$ cat config.mk
export PLATFORM = asap7
export DESIGN_NAME = mossbauer_drive_gen
export DESIGN_NICKNAME = d
export VERILOG_FILES = /design/src/rtl/mossbauer_drive_gen.sv
export SDC_FILE = /design/constraint.sdc
export NUM_CORES = 1
export LEC_CHECK = 0
export BUFFER_PORTS_ARGS = -buffer_cell BUFx4_ASAP7_75t_R
export CAP_MARGIN = 20
export CORE_ASPECT_RATIO = 1.2
export CORE_MARGIN = 1
export CORE_UTILIZATION = 25
export CORNER = TC
export DETAILED_ROUTE_END_ITERATION = 8
export GPL_TIMING_DRIVEN = 0
export HOLD_SLACK_MARGIN = 8.0
export PLACE_DENSITY = 0.48
export RECOVER_POWER = 25
export SYNTH_ARGS = -nofsm -noshare
export SYNTH_HDL_FRONTEND = slang
export SYNTH_SLANG_ARGS = --single-unit
$ cat constraint.sdc
# times in ps, capacitances in fF
create_clock -name clk -period 490 [get_ports clk]
set_clock_uncertainty 10 [all_clocks]
set_input_delay 73.5 -clock clk [delete_from_list [all_inputs] [get_ports clk]]
set_output_delay 73.5 -clock clk [all_outputs]
set_load 2 [all_outputs]
$ cat src/rtl/mossbauer_drive_gen.sv
// Mossbauer velocity-drive reference: symmetric triangular DAC code with valid/ready handoff.
// Optional endpoint dwell is built in when the DRIVE_DWELL_EN macro is defined.
module mossbauer_drive_gen #(
  parameter int unsigned DW          = 8,
  parameter int unsigned VMIN        = 0,
  parameter int unsigned VMAX        = 255,
  parameter int unsigned STEP_DIV    = 1000,
  parameter int unsigned DWELL_TICKS = 4
) (
  input  logic          clk,
  input  logic          rst_n,
  input  logic          en,
  input  logic          dac_ready,
  output logic [DW-1:0] dac_code,
  output logic          dac_valid,
  output logic          dir,
  output logic [DW:0]   chan_idx,
  output logic          sweep_sync,
  output logic          stall_err
);

  localparam int unsigned   CW         = DW + 1;
  localparam int unsigned   PW         = $clog2(STEP_DIV);
  localparam logic [PW-1:0] PRESC_LAST = PW'(STEP_DIV - 1);
  localparam logic [DW-1:0] CODE_MIN   = DW'(VMIN);
  localparam logic [DW-1:0] CODE_MIN1  = DW'(VMIN + 1);
  localparam logic [DW-1:0] CODE_MAX   = DW'(VMAX);
  localparam bit            DEGEN      = (VMAX == VMIN + 1);

  typedef enum logic [2:0] {
    IDLE, PARK, RAMP_UP, RAMP_DOWN, DWELL_TOP, DWELL_BOT
  } state_t;

`ifdef DRIVE_DWELL_EN
  localparam bit             HAS_DWELL  = (DWELL_TICKS > 0);
  localparam int unsigned    DCW        = (DWELL_TICKS > 1) ? $clog2(DWELL_TICKS) : 1;
  localparam logic [DCW-1:0] DWELL_LAST = DCW'(DWELL_TICKS - 1);
  localparam state_t         BOT_ST     = HAS_DWELL ? DWELL_BOT : RAMP_UP;
  localparam state_t         TOP_ST     = HAS_DWELL ? DWELL_TOP : RAMP_UP;
  logic [DCW-1:0] dwell_cnt;
`else
  localparam state_t BOT_ST = RAMP_UP;
  localparam state_t TOP_ST = RAMP_UP;
`endif

  // Reject parameter sets the code/channel arithmetic cannot represent.
  if (VMIN >= VMAX || (VMAX >> DW) != 0 || STEP_DIV < 2 || DWELL_TICKS > 65535) begin : g_bad_params
    $error("mossbauer_drive_gen: invalid parameter set");
  end

  state_t        state;
  logic [PW-1:0] presc;
  logic          run;
  logic          tick;
  logic          accept;
  logic          can_step;

  assign run      = (state != IDLE) && (state != PARK);
  assign tick     = run && (presc == PRESC_LAST);
  assign accept   = dac_valid && dac_ready;
  assign can_step = !dac_valid || dac_ready;

  always_ff @(posedge clk) begin
    if (!rst_n) begin
      state      <= IDLE;
      presc      <= '0;
      dac_code   <= CODE_MIN;
      dac_valid  <= 1'b0;
      dir        <= 1'b0;
      chan_idx   <= '0;
      sweep_sync <= 1'b0;
      stall_err  <= 1'b0;
`ifdef DRIVE_DWELL_EN
      dwell_cnt  <= '0;
`endif
    end else begin
      sweep_sync <= 1'b0;
      if (accept) dac_valid <= 1'b0;
      if (run) presc <= tick ? '0 : presc + PW'(1);

      if (run && !en) begin
        // Park the transducer at VMIN and wait for the DAC to take it.
        state     <= PARK;
        presc     <= '0;
        dac_code  <= CODE_MIN;
        dac_valid <= 1'b1;
`ifdef DRIVE_DWELL_EN
        dwell_cnt <= '0;
`endif
      end else begin
        case (state)
          IDLE: begin
            if (en) begin
              state      <= BOT_ST;
              dac_code   <= CODE_MIN;
              chan_idx   <= '0;
              dir        <= 1'b1;
              dac_valid  <= 1'b1;
              sweep_sync <= 1'b1;
              stall_err  <= 1'b0;
            end
          end
          PARK: begin
            if (accept) begin
              state    <= IDLE;
              dir      <= 1'b0;
              chan_idx <= '0;
            end
          end
          RAMP_UP: begin
            if (tick) begin
              if (!can_step) begin
                stall_err <= 1'b1;
              end else if (dac_code == CODE_MAX) begin
                if (DEGEN) begin
                  state      <= BOT_ST;
                  dac_code   <= CODE_MIN;
                  chan_idx   <= '0;
                  dir        <= 1'b1;
                  dac_valid  <= 1'b1;
                  sweep_sync <= 1'b1;
                end else begin
                  state     <= RAMP_DOWN;
                  dac_code  <= dac_code - DW'(1);
                  chan_idx  <= chan_idx + CW'(1);
                  dir       <= 1'b0;
                  dac_valid <= 1'b1;
                end
              end else begin
                dac_code  <= dac_code + DW'(1);
                chan_idx  <= chan_idx + CW'(1);
                dac_valid <= 1'b1;
                if (dac_code + DW'(1) == CODE_MAX) state <= TOP_ST;
              end
            end
          end
          RAMP_DOWN: begin
            if (tick) begin
              if (!can_step) begin
                stall_err <= 1'b1;
              end else if (dac_code == CODE_MIN1) begin
                state      <= BOT_ST;
                dac_code   <= CODE_MIN;
                chan_idx   <= '0;
                dir        <= 1'b1;
                dac_valid  <= 1'b1;
                sweep_sync <= 1'b1;
              end else begin
                dac_code  <= dac_code - DW'(1);
                chan_idx  <= chan_idx + CW'(1);
                dac_valid <= 1'b1;
              end
            end
          end
`ifdef DRIVE_DWELL_EN
          // Endpoint hold: no new transfers, so DAC backpressure cannot stall it.
          DWELL_TOP, DWELL_BOT: begin
            if (tick) begin
              if (dwell_cnt == DWELL_LAST) begin
                state     <= RAMP_UP;
                dwell_cnt <= '0;
              end else begin
                dwell_cnt <= dwell_cnt + DCW'(1);
              end
            end
          end
`endif
          default: state <= IDLE;
        endcase
      end
    end
  end

endmodule

==> results.md, run 1 <==
- Leakage power of the design: 34.0 nW
- Worst-Skew Late Latency: 56 ps
- Number of cells on the worst reg-to-reg path: 7
- Status: complete, no violations
- Startpoint of the most critical hold path: rst_n
- Endpoint of the worst hold-timing path: state[0]
- Pin count of the biggest net entering global routing: 11
- Final Core Density: 30.4%
- Worst stage delay on the critical path: 59 ps
- Global-route usage over all layers: 4.69%
- Crit Path Max Fanout: 10
- Total setup violations reported at the end of the flow: 0
- Worst slew margin relative to its limit: 79.9%
- Summed area of non-filler cells in the final layout: 36.0 um2
- Maximum buffer depth of the clock tree: 2
- Post-synthesis instance total: 256
- Wire length the detailed router placed on M2: 270 um
- Crit path required time: 524 ps
- WP data arrival: 363 ps
- First-iteration detailed-routing DRC count: 59
- Growth of design area from synthesis to finish: 18.6%
- Global-route congestion overflow total: 0
- Area of placed instances: 35.4 um2
- Kind of launch point of the worst setup path: flop
- Final RePlAce weighted congestion: 0.510
- Final Net Count: 291
- Crit path top cell by count: OR3x1
- Port Buf Inserts: 24
- Global-route wire length before repair: 1020 um
- Number of design rule violations left after detail routing: 0
- Final clock period utilization by the worst path: 67.1%
- Synth top area share: 31.7%
- Fill count: 622
- Total negative slack: 0 ps
- Transition at the pin with the smallest max-transition slack: 64.3 ps
- # resized after CTS: 0
- Setup repair after global routing missed its margin: false
- Cell with the largest stage delay on the worst path: OR5x1
- Count of hold buffers inserted by post-cts repair: 0
- Number of rows created at floorplan: 44
- Root buffer cell: BUFx4
- Post-synth top area cell: DFFHQNx1
- HP Class: input port to flop
- Avg WL per Cell: 1.67 um
- Number of cells on the worst hold path: 3
- Die span in y: 14.1 um
- Sequential share of the synthesized area: 31.7%
- Kind of critical path: flop to flop
- Kind of capture point of the worst setup path: flop
- Post-synth top flop: DFFHQNx1
- HPWL after detailed placement: 461 um
- Ratio of cells with drive above 1 in the final layout: 35.5%
- Number of sinks driven by the clock tree: 33
- Detailed-routed wire length on M4: 32 um
- Post-synth cell types: 35
- Most common cell in the netlist: INVx1
- Post-detailed-route count of antenna-violating nets: 0
- Clock buffers created by TritonCTS: 5
- Number of placed I/O pins: 25
- Post-synth ARST share: 0%
- Fin. Hold Viols: 0
- Register bit total from synthesis: 33
- Post-synthesis average cell area: 0.119 um2
- Clock tree from TritonCTS: built
- R2R Path Start: state[1]
- VDD IR-drop max: 1.01 mV
- Critical path cell sequence: BUFx2 -> OR5x1 -> OR3x1 -> OR3x1 -> OR2x2 -> XOR2x2 -> AND2x4
- Maximum capacitance violations: 0
- Maximum clock rate: 3.04 GHz
- Die extent in x: 12.1 um
- Post-layout min period: 329 ps
- Reg-to-Reg End: presc[9]
- Floorplan die area: 170 um2
- Worst hold-check slack: 47.0 ps
- Uppermost layer routed: M5
- Post-detailed-routing wire length: 627 um
- Placeable core region: 119 um2
- Worst setup path start: state[1]
- Diodes inserted: 0
- Most common library cells after synthesis: 34 x INVx1, 33 x DFFHQNx1, 30 x AND3x1
- Effective utilization at floorplan: 25.6%
- Count of vias placed by the detailed router: 2,245
- Count of warnings emitted by yosys: 1
- Number of global-route vias before repair: 2,192
- Number of search-and-repair iterations in the first detailed-routing pass: 5
- M3 Wirelength: 305 um
- Setup slack of the worst register-to-register path: 161 ps
- H-tree Lvls: 2
- Number of buffers inserted by post-CTS setup repair: 0
- Clock transition at the registers of the reported paths: 20 ps
- Leading post-synthesis cells by cell area: DFFHQNx1 32%, AND3x1 8.6%, NAND2x1 5.5%, NOR2x1 5.5%, OA21x2 5.0%
- Average via count per standard cell: 5.99
- Final number of max-transition violations: 0
- Post-synth design cell area: 30.4 um2
- Ratio of total power to cell area: 5750 mW/mm2
- Post-Syn Nets: 260
-- sequential cells by signal (all words and copies together) (netlist names) --
register and cells:
presc 10, chan_idx 9, dac_code 8, state 2, dac_valid 1, dir 1
stall_err 1, sweep_sync 1
-- final cells by class --
type,instances,area (um2),share of cell area (%)
buffer,15,1.46,4.05
clock buffer,7,0.700,1.94
inverter,36,1.60,4.45
multi-input combinational,172,17.6,48.9
sequential,33,9.62,26.7
tap,88,2.57,7.12
timing repair buffer,24,2.45,6.80
-- worst max-delay path by stage --
stage	to	slack (ps)	cells past startpoint
finish	presc[9]	161	7
global route	presc[9]	153	7
detailed placement	dac_code[4]	169	7
floorplan	presc[9]	181	7
global placement	dac_code[4]	167	7
CTS	presc[9]	168	7
-- cells in the final DEF (no fill, tap or decap), drive strengths merged, types with 6 or more instances in the layout --
| cell | n |
|---|---|
| AND2 | 12 |
| OAI21 | 13 |
| AO21 | 6 |
| BUF | 46 |
| AND3 | 30 |
| OA21 | 15 |
| NAND2 | 19 |
| AO32 | 10 |
| INV | 36 |
| DFFHQN | 33 |
| OA211 | 8 |
| OR3 | 7 |
| NOR2 | 19 |
| OR2 | 7 |
-- kinds of logic after synthesis --
logic type	synth area share, %
flip-flops	31.7
buffers and inverters	10.3
AO/OA/AOI/OAI	22.1
AND/OR/NAND/NOR	32.8
XOR/XNOR	3.17
-- metal layers --
layer,track usage (%),up-vias
M6,0,0
M2,10.6,1216
M1,-,941
M7,0,-
M5,1.81,0
M4,1.30,17
M3,9.09,71
-- stage by stage --
| stage | total power, mW | setup slack, ps | cells |
|---|---|---|---|
| CTS | 0.209 | 168 | 375 |
| finish | 0.207 | 161 | 375 |
| global placement | 0.160 | 167 | 368 |
| floorplan | 0.148 | 181 | 256 |
| global route | 0.215 | 153 | 375 |
| detailed placement | 0.160 | 169 | 368 |
-- worst max-delay path, delay by kind of cell (launching register included) --
family,cells,cell delay (ps)
buffers and inverters,1,35
DFF,1,49
xor gates and xnor gates,1,34
and+or+nand+nor,5,189
-- report_power, final --
part	internal, mW	leakage [nW]	switching [mW]	total (mW)
clock	0.0242	0.801	0.0273	0.0515
combinational	0.0313	25.9	0.0353	0.0666
sequential	0.0858	7.28	0.00326	0.0891
Power figures use the tool's default switching activity.
==> inputs of run 2 (changes only) <==
--- a/config.mk
+++ b/config.mk
@@ -5,6 +5,7 @@
 export SDC_FILE = /design/constraint.sdc
 export NUM_CORES = 1
 export LEC_CHECK = 0
+export ABC_AREA = 1
 export BUFFER_PORTS_ARGS = -buffer_cell BUFx4_ASAP7_75t_R
 export CAP_MARGIN = 20
 export CORE_ASPECT_RATIO = 1.2
@@ -14,7 +15,7 @@
 export DETAILED_ROUTE_END_ITERATION = 8
 export GPL_TIMING_DRIVEN = 0
 export HOLD_SLACK_MARGIN = 8.0
-export PLACE_DENSITY = 0.48
+export PLACE_DENSITY = 0.47
 export RECOVER_POWER = 25
 export SYNTH_ARGS = -nofsm -noshare
 export SYNTH_HDL_FRONTEND = slang
==> constraint.sdc (replaced) <==
# times in ps, capacitances in fF
create_clock -name clk -period 320 [get_ports clk]
set_clock_uncertainty 10 [all_clocks]
set_input_delay 48 -clock clk [delete_from_list [all_inputs] [get_ports clk]]
set_output_delay 48 -clock clk [all_outputs]
set_load 2 [all_outputs]
==> run 2 against run 1 <==
Compared with the run above: area after synthesis up 19%; via count grew 6.9%; global-route usage down 0.054 points; power grew to 3.3 times the previous value; cell count grew 18%; critical path depth up 1; wire length rose by 11%; design area grew 19%; hold slack lost 23 ps; combinational power rose to 6.0 times the previous value; die area is 16% higher; core utilization hardly changed.
==> results.md, run 2 <==
- Status: complete, no violations
- Kind of launch point of the worst setup path: flop
- Int Power: 386 uW
- Port Buf Inserts: 24
- Crit path top cell by count: NAND3x1
- WP data arrival: 338 ps
- Global-route wire length before repair: 1150 um
- Clock network power share: 16.7%
- Number of rows created at floorplan: 48
- Share of power burned in combinational logic: 58.0%
- Wire length the detailed router placed on M2: 266 um
- Layer with the highest usage: M3
- M4 layer usage reported by global route: 1.48%
- Register name with the most flops: presc
- Global-route congestion overflow total: 0
- Area of the multi-input gates: 23.1 um2
- Post-detailed-routing wire length: 694 um
- Leading post-synthesis cells by cell area: DFFHQNx1 27%, NAND2x1 9.4%, AOI21x1 9.4%, NOR2x1 6.5%, OAI21x1 6.1%
- Most frequent cells in the layout: 43 x INVx1, 39 x NAND2x1, 30 x DFFHQNx1
- Final clock period utilization by the worst path: 94.4%
- Post-synth top flop: DFFHQNx1
- Diodes inserted: 0
- Pin count of the biggest net entering global routing: 12
- Clock tree from TritonCTS: built
- Post-synth cell types: 29
- Floorplan die area: 197 um2
- Sequential standard cell area: 9.67 um2
- First-iteration detailed-routing DRC count: 20
- Growth of design area from synthesis to finish: 18.9%
- Count of warnings emitted by yosys: 1
- Count of vias placed by the detailed router: 2,401
- Most common cell in the netlist: INVx1
- Fin. Hold Viols: 0
- Final RePlAce weighted congestion: 0.525
- Placeable core region: 141 um2
- Total setup violations reported at the end of the flow: 0
- Worst-Skew Late Latency: 57 ps
- Flip-flop count of the largest register after layout: 10
- Post-synthesis instance total: 309
- VDD IR-drop max: 5.40 mV
- Maximum buffer depth of the clock tree: 2
- Fraction of power consumed by sequential logic: 25.3%
- Number of sinks driven by the clock tree: 33
- Post-synth ARST share: 0%
- H-tree Lvls: 2
- Root buffer cell: BUFx4
- Setup repair after global routing missed its margin: false
- Maximum clock rate: 3.31 GHz
- Die span in y: 15.2 um
- Post-synth design cell area: 36.1 um2
- Post-layout min period: 302 ps
- Crit path required time: 356 ps
- Area of placed instances: 41.4 um2
- M2 usage: 9.27%
- Post-detailed-route count of antenna-violating nets: 0
- M3 Wirelength: 372 um
- Number of global-route vias before repair: 2,385
- Final number of max-transition violations: 0
- M3 track demand over resource in global routing: 10.1%
- Detailed-routed wire length on M4: 36 um
- Global-route usage over all layers: 4.63%
- Most common cell after layout, fill and taps aside: INVx1
- Maximum capacitance violations: 0
- Clock transition at the registers of the reported paths: 23 ps
- Avg WL per Cell: 1.57 um
- Average via count per standard cell: 5.43
- HPWL after detailed placement: 553 um
- Crit Path Max Fanout: 10
- Number of placed I/O pins: 25
- Total negative slack: 0 ps
- Post-synth top area cell: DFFHQNx1
- Die extent in x: 13.0 um
- Leading registers by flop count: presc (10), chan_idx (9), dac_code (8)
- Synth top area share: 26.6%
- Fill count: 684
- Summed area of non-filler cells in the final layout: 43.0 um2
- Leakage power of the design: 39.4 nW
- Worst slew margin relative to its limit: 77.2%
- Transition at the pin with the smallest max-transition slack: 73.0 ps
- Final Net Count: 349
- Post-synthesis average cell area: 0.117 um2
- Most common library cells after synthesis: 42 x INVx1, 39 x NAND2x1, 33 x DFFHQNx1
- Number of search-and-repair iterations in the first detailed-routing pass: 2
- Sequential share of the synthesized area: 26.6%
- Sw Share: 43.7%
- HP Class: input port to flop
- Ratio of cells with drive above 1 in the final layout: 31.5%
- Critical path cell sequence: BUFx4f -> INVx2 -> NAND3x1 -> OAI21x1 -> NAND3x1 -> NOR2x2 -> AO21x1 -> NOR2x1
- Cell with the largest stage delay on the worst path: DFFHQNx2
- Number of design rule violations left after detail routing: 0
- Register bit total from synthesis: 33
- Effective utilization at floorplan: 25.5%
- Clock buffers created by TritonCTS: 5
- Ratio of total power to cell area: 15,900 mW/mm2
- Kind of critical path: flop to flop
- Post-Syn Nets: 313
- Switching power: 299 uW
- Worst stage delay on the critical path: 77 ps
- Kind of capture point of the worst setup path: flop
[run 2: changes by cell type after synthesis, moves of 5 or more]
cell     delta
AND3x1     -14
INVx1       +8
NOR2x2      +7
AO21x1      +5
XOR2x2      +6
NOR2x1      +8
OA211x2     -7
AOI21x1    +27
AO32x1     -10
NAND2x2     +6
NAND3x1    +11
OA21x2      -6
OAI21x1     +6
NAND2x1    +20
[run 2: worst paths after layout]
kind	start	to	slack, ps	cells past startpoint
hold reg to reg	dir	dir	55	3
hold / removal	rst_n	chan_idx[5]	24	4
setup reg to reg	state[1]	chan_idx[0]	18	8
setup / recovery	state[1]	chan_idx[0]	18	8
[run 2: worst max-delay path, delay by kind of cell, from the launching register on]
kind	cells	cell delay, ps
flops	1	77
simple gates	4	98
compound gates	2	51
buf+inv	2	53
[run 2: cell families (layout without fill, tap and decap cells)]
kind of cell	count (synthesis)	in the layout	synth area share [%]
xor+xnor	8	8	3.55
compound gates	71	71	21.7
buf+inv	60	97	9.41
flops	33	33	26.6
simple gates	137	137	38.7
[run 2: final cells by class]
class	count	share of cell area (%)
buffer	8	2.14
clock buffer	7	2.48
clock inverter	1	0.170
inverter	52	5.74
multi-input combinational	216	53.8
sequential	33	22.5
tap	96	6.52
timing repair buffer	29	6.69
[run 2: through the flow]
stage	setup WS (ps)	total power, mW	std cells	hold WS [ps]	utilization [%]
2_1_floorplan	23.5	0.509	309	40.9	-
3_3_place_gp	-12.4	0.571	429	54.2	29.3
3_5_place_dp	-10.3	0.570	429	55.1	29.3
4_1_cts	7.88	0.684	439	23.5	30.2
5_1_grt	4.21	0.715	442	23.0	30.4
6_report	17.8	0.685	442	24.3	30.4
[run 2: power groups by stage]
stage / sequential (mW) / clock [mW] / combinational [mW]
CTS: 0.173 / 0.118 / 0.394
floorplan: 0.177 / 0 / 0.332
detailed placement: 0.179 / 0 / 0.391
global placement: 0.179 / 0 / 0.393
finish: 0.173 / 0.114 / 0.397
global route: 0.175 / 0.123 / 0.418
[run 2: repair_timing]
item | CTS | global route
gates resized for setup | 2 | 1
endpoints found under the setup margin | 8 | 10
setup buffers | 1 | 3
cloned | 0 | 0
pin swaps | 0 | 1
hold endpoints to repair | 1 | 0
hold buffers | 1 | 0
[run 2: per-layer routing]
metal / vias to the layer above / part of all wire (%)
M2: 1282 / 38
M7: - / 0
M3: 54 / 54
M1: 1050 / -
M4: 15 / 5.2
M5: 0 / 2.7
M6: 0 / 0
==> inputs of run 3 (changes only) <==
--- a/config.mk
+++ b/config.mk
@@ -10,12 +10,12 @@
 export CAP_MARGIN = 20
 export CORE_ASPECT_RATIO = 1.2
 export CORE_MARGIN = 1
-export CORE_UTILIZATION = 25
+export CORE_UTILIZATION = 50
 export CORNER = TC
 export DETAILED_ROUTE_END_ITERATION = 8
 export GPL_TIMING_DRIVEN = 0
 export HOLD_SLACK_MARGIN = 8.0
-export PLACE_DENSITY = 0.47
+export PLACE_DENSITY = 0.76
 export RECOVER_POWER = 25
 export SYNTH_ARGS = -nofsm -noshare
 export SYNTH_HDL_FRONTEND = slang
==> run 3 against run 2 <==
Compared with the run above: core utilization is 29 points higher; non-clock buffer count is 1 higher; sequential cell count stayed put; setup slack worse by 5.8 ps; sequential share of layout area is 0.56 points higher; wire length is 13% lower; register-to-register slack worse by 6 ps.
==> results.md, run 3 (same netlist as run 2, synthesis figures left out) <==
- Status: complete, no violations
- First-iteration detailed-routing DRC count: 29
- Number of placed I/O pins: 25
- Sequential standard cell area: 9.67 um2
- Die span in y: 11.3 um
- Detailed-routed wire length on M4: 30 um
- Number of design rule violations left after detail routing: 0
- Final clock period utilization by the worst path: 96.2%
- Ratio of cells with drive above 1 in the final layout: 31.7%
- VDD IR-drop max: 3.49 mV
- Kind of launch point of the worst setup path: flop
- Diodes inserted: 0
- Count of vias placed by the detailed router: 2,473
- Setup repair after global routing missed its margin: false
- Global-route congestion overflow total: 0
- Final RePlAce weighted congestion: 0.518
- Worst slew margin relative to its limit: 78.2%
- Post-detailed-routing wire length: 601 um
- Fill count: 412
- H-tree Lvls: 2
- Maximum buffer depth of the clock tree: 2
- Fin. Hold Viols: 0
- Kind of critical path: flop to flop
- Clock transition at the registers of the reported paths: 33 ps
- Most common cell after layout, fill and taps aside: INVx1
- Transition at the pin with the smallest max-transition slack: 69.8 ps
- HP Class: input port to flop
- Crit Path Max Fanout: 10
- Final Core Density: 59.1%
- Number of sinks driven by the clock tree: 33
- Die extent in x: 9.76 um
- Final Net Count: 350
- Maximum clock rate: 3.25 GHz
- WP data arrival: 337 ps
- Area of the multi-input gates: 23.1 um2
- Kind of capture point of the worst setup path: flop
- Global-route wire length before repair: 1050 um
- Crit path required time: 349 ps
- Avg WL per Cell: 1.45 um
- Wire length the detailed router placed on M2: 241 um
- Clock tree from TritonCTS: built
- Growth of design area from synthesis to finish: 16.1%
- Post-detailed-route count of antenna-violating nets: 0
- Clock buffers created by TritonCTS: 5
- Total negative slack: 0 ps
- Worst-Skew Late Latency: 53 ps
- HPWL after detailed placement: 478 um
- Root buffer cell: BUFx2
- Global-route usage over all layers: 7.23%
- Most frequent cells in the layout: 43 x INVx1, 39 x NAND2x1, 30 x DFFHQNx1
- Number of search-and-repair iterations in the first detailed-routing pass: 3
- Pwr Total: 654 uW
- Placeable core region: 70.9 um2
- Pin count of the biggest net entering global routing: 11
- Worst hold-check slack: 24.5 ps
- Average via count per standard cell: 5.96
- Port Buf Inserts: 24
- Number of global-route vias before repair: 2,416
- Total setup violations reported at the end of the flow: 0
- Ratio of total power to cell area: 15,600 mW/mm2
- Flip-flop count of the largest register after layout: 10
- Number of rows created at floorplan: 34
- Floorplan die area: 110 um2
- Leading registers by flop count: presc (10), chan_idx (9), dac_code (8)
- Effective utilization at floorplan: 50.9%
- M3 Wirelength: 313 um
- Final number of max-transition violations: 0
- Post-layout min period: 308 ps
- Maximum capacitance violations: 0
- Register name with the most flops: presc
- Leakage power of the design: 38.9 nW
## run 3: layout make-up
cell class	instances	area share [%]
inverters	52	5.88
well taps	68	4.73
flip-flops and latches	33	23.1
multi-input cells	216	55.1
clock buffers	8	2.02
repair buffers	30	7.06
plain buffers	8	2.16
## run 3: what timing repair did
item / 4_1_cts / 5_1_grt
gates resized for setup: 2 / 2
pin swaps: 0 / 1
cloned: 0 / 0
hold buffers: 1 / 0
setup buffers: 1 / 4
endpoints found under the setup margin: 8 / 10
hold endpoints to repair: 1 / 0
## run 3: layer usage
| metal | track usage [%] | vias up | share of wire [%] |
|---|---|---|---|
| M1 | - | 1052 | - |
| M2 | 15.3 | 1333 | 40 |
| M3 | 15.6 | 71 | 52 |
| M4 | 1.85 | 17 | 5.0 |
| M5 | 2.08 | 0 | 2.5 |
| M6 | 0 | 0 | 0 |
| M7 | 0 | - | 0 |
## run 3: final timing paths
kind                               endpoint  slack (ps)  cells after the start     start
worst max-delay path               presc[7]          12                      7  state[1]
worst min register to register          dir          54                      3       dir
worst max register to register     presc[7]          12                      7  state[1]
worst min-delay path            chan_idx[5]          24                      4     rst_n
## run 3: critical path, cell delays in order (launching register included)
cell	delay (ps)
DFFHQNx2	83
BUFx4f	36
OR3x1	50
OR3x1	48
NOR2x1	14
INVx1	13
NAND2x1	12
AND3x1	25
## run 3: power breakdown
group	switching, mW	internal, mW	leakage, nW	total, mW
sequential	0.0191	0.154	7.44	0.173
combinational	0.227	0.166	30.5	0.393
clock	0.0423	0.0449	1.02	0.0872
total	0.288	0.365	38.9	0.654
## run 3: through the flow
| stage | cells | worst slack (ps) | area (um2) |
|---|---|---|---|
| CTS | 411 | 5.06 | 41.6 |
| global route | 415 | 3.72 | 41.9 |
| global placement | 401 | -1.19 | 40.5 |
| detailed placement | 401 | -3.34 | 40.5 |
| floorplan | 309 | 23.5 | 36.1 |
| finish | 415 | 12.0 | 41.9 |
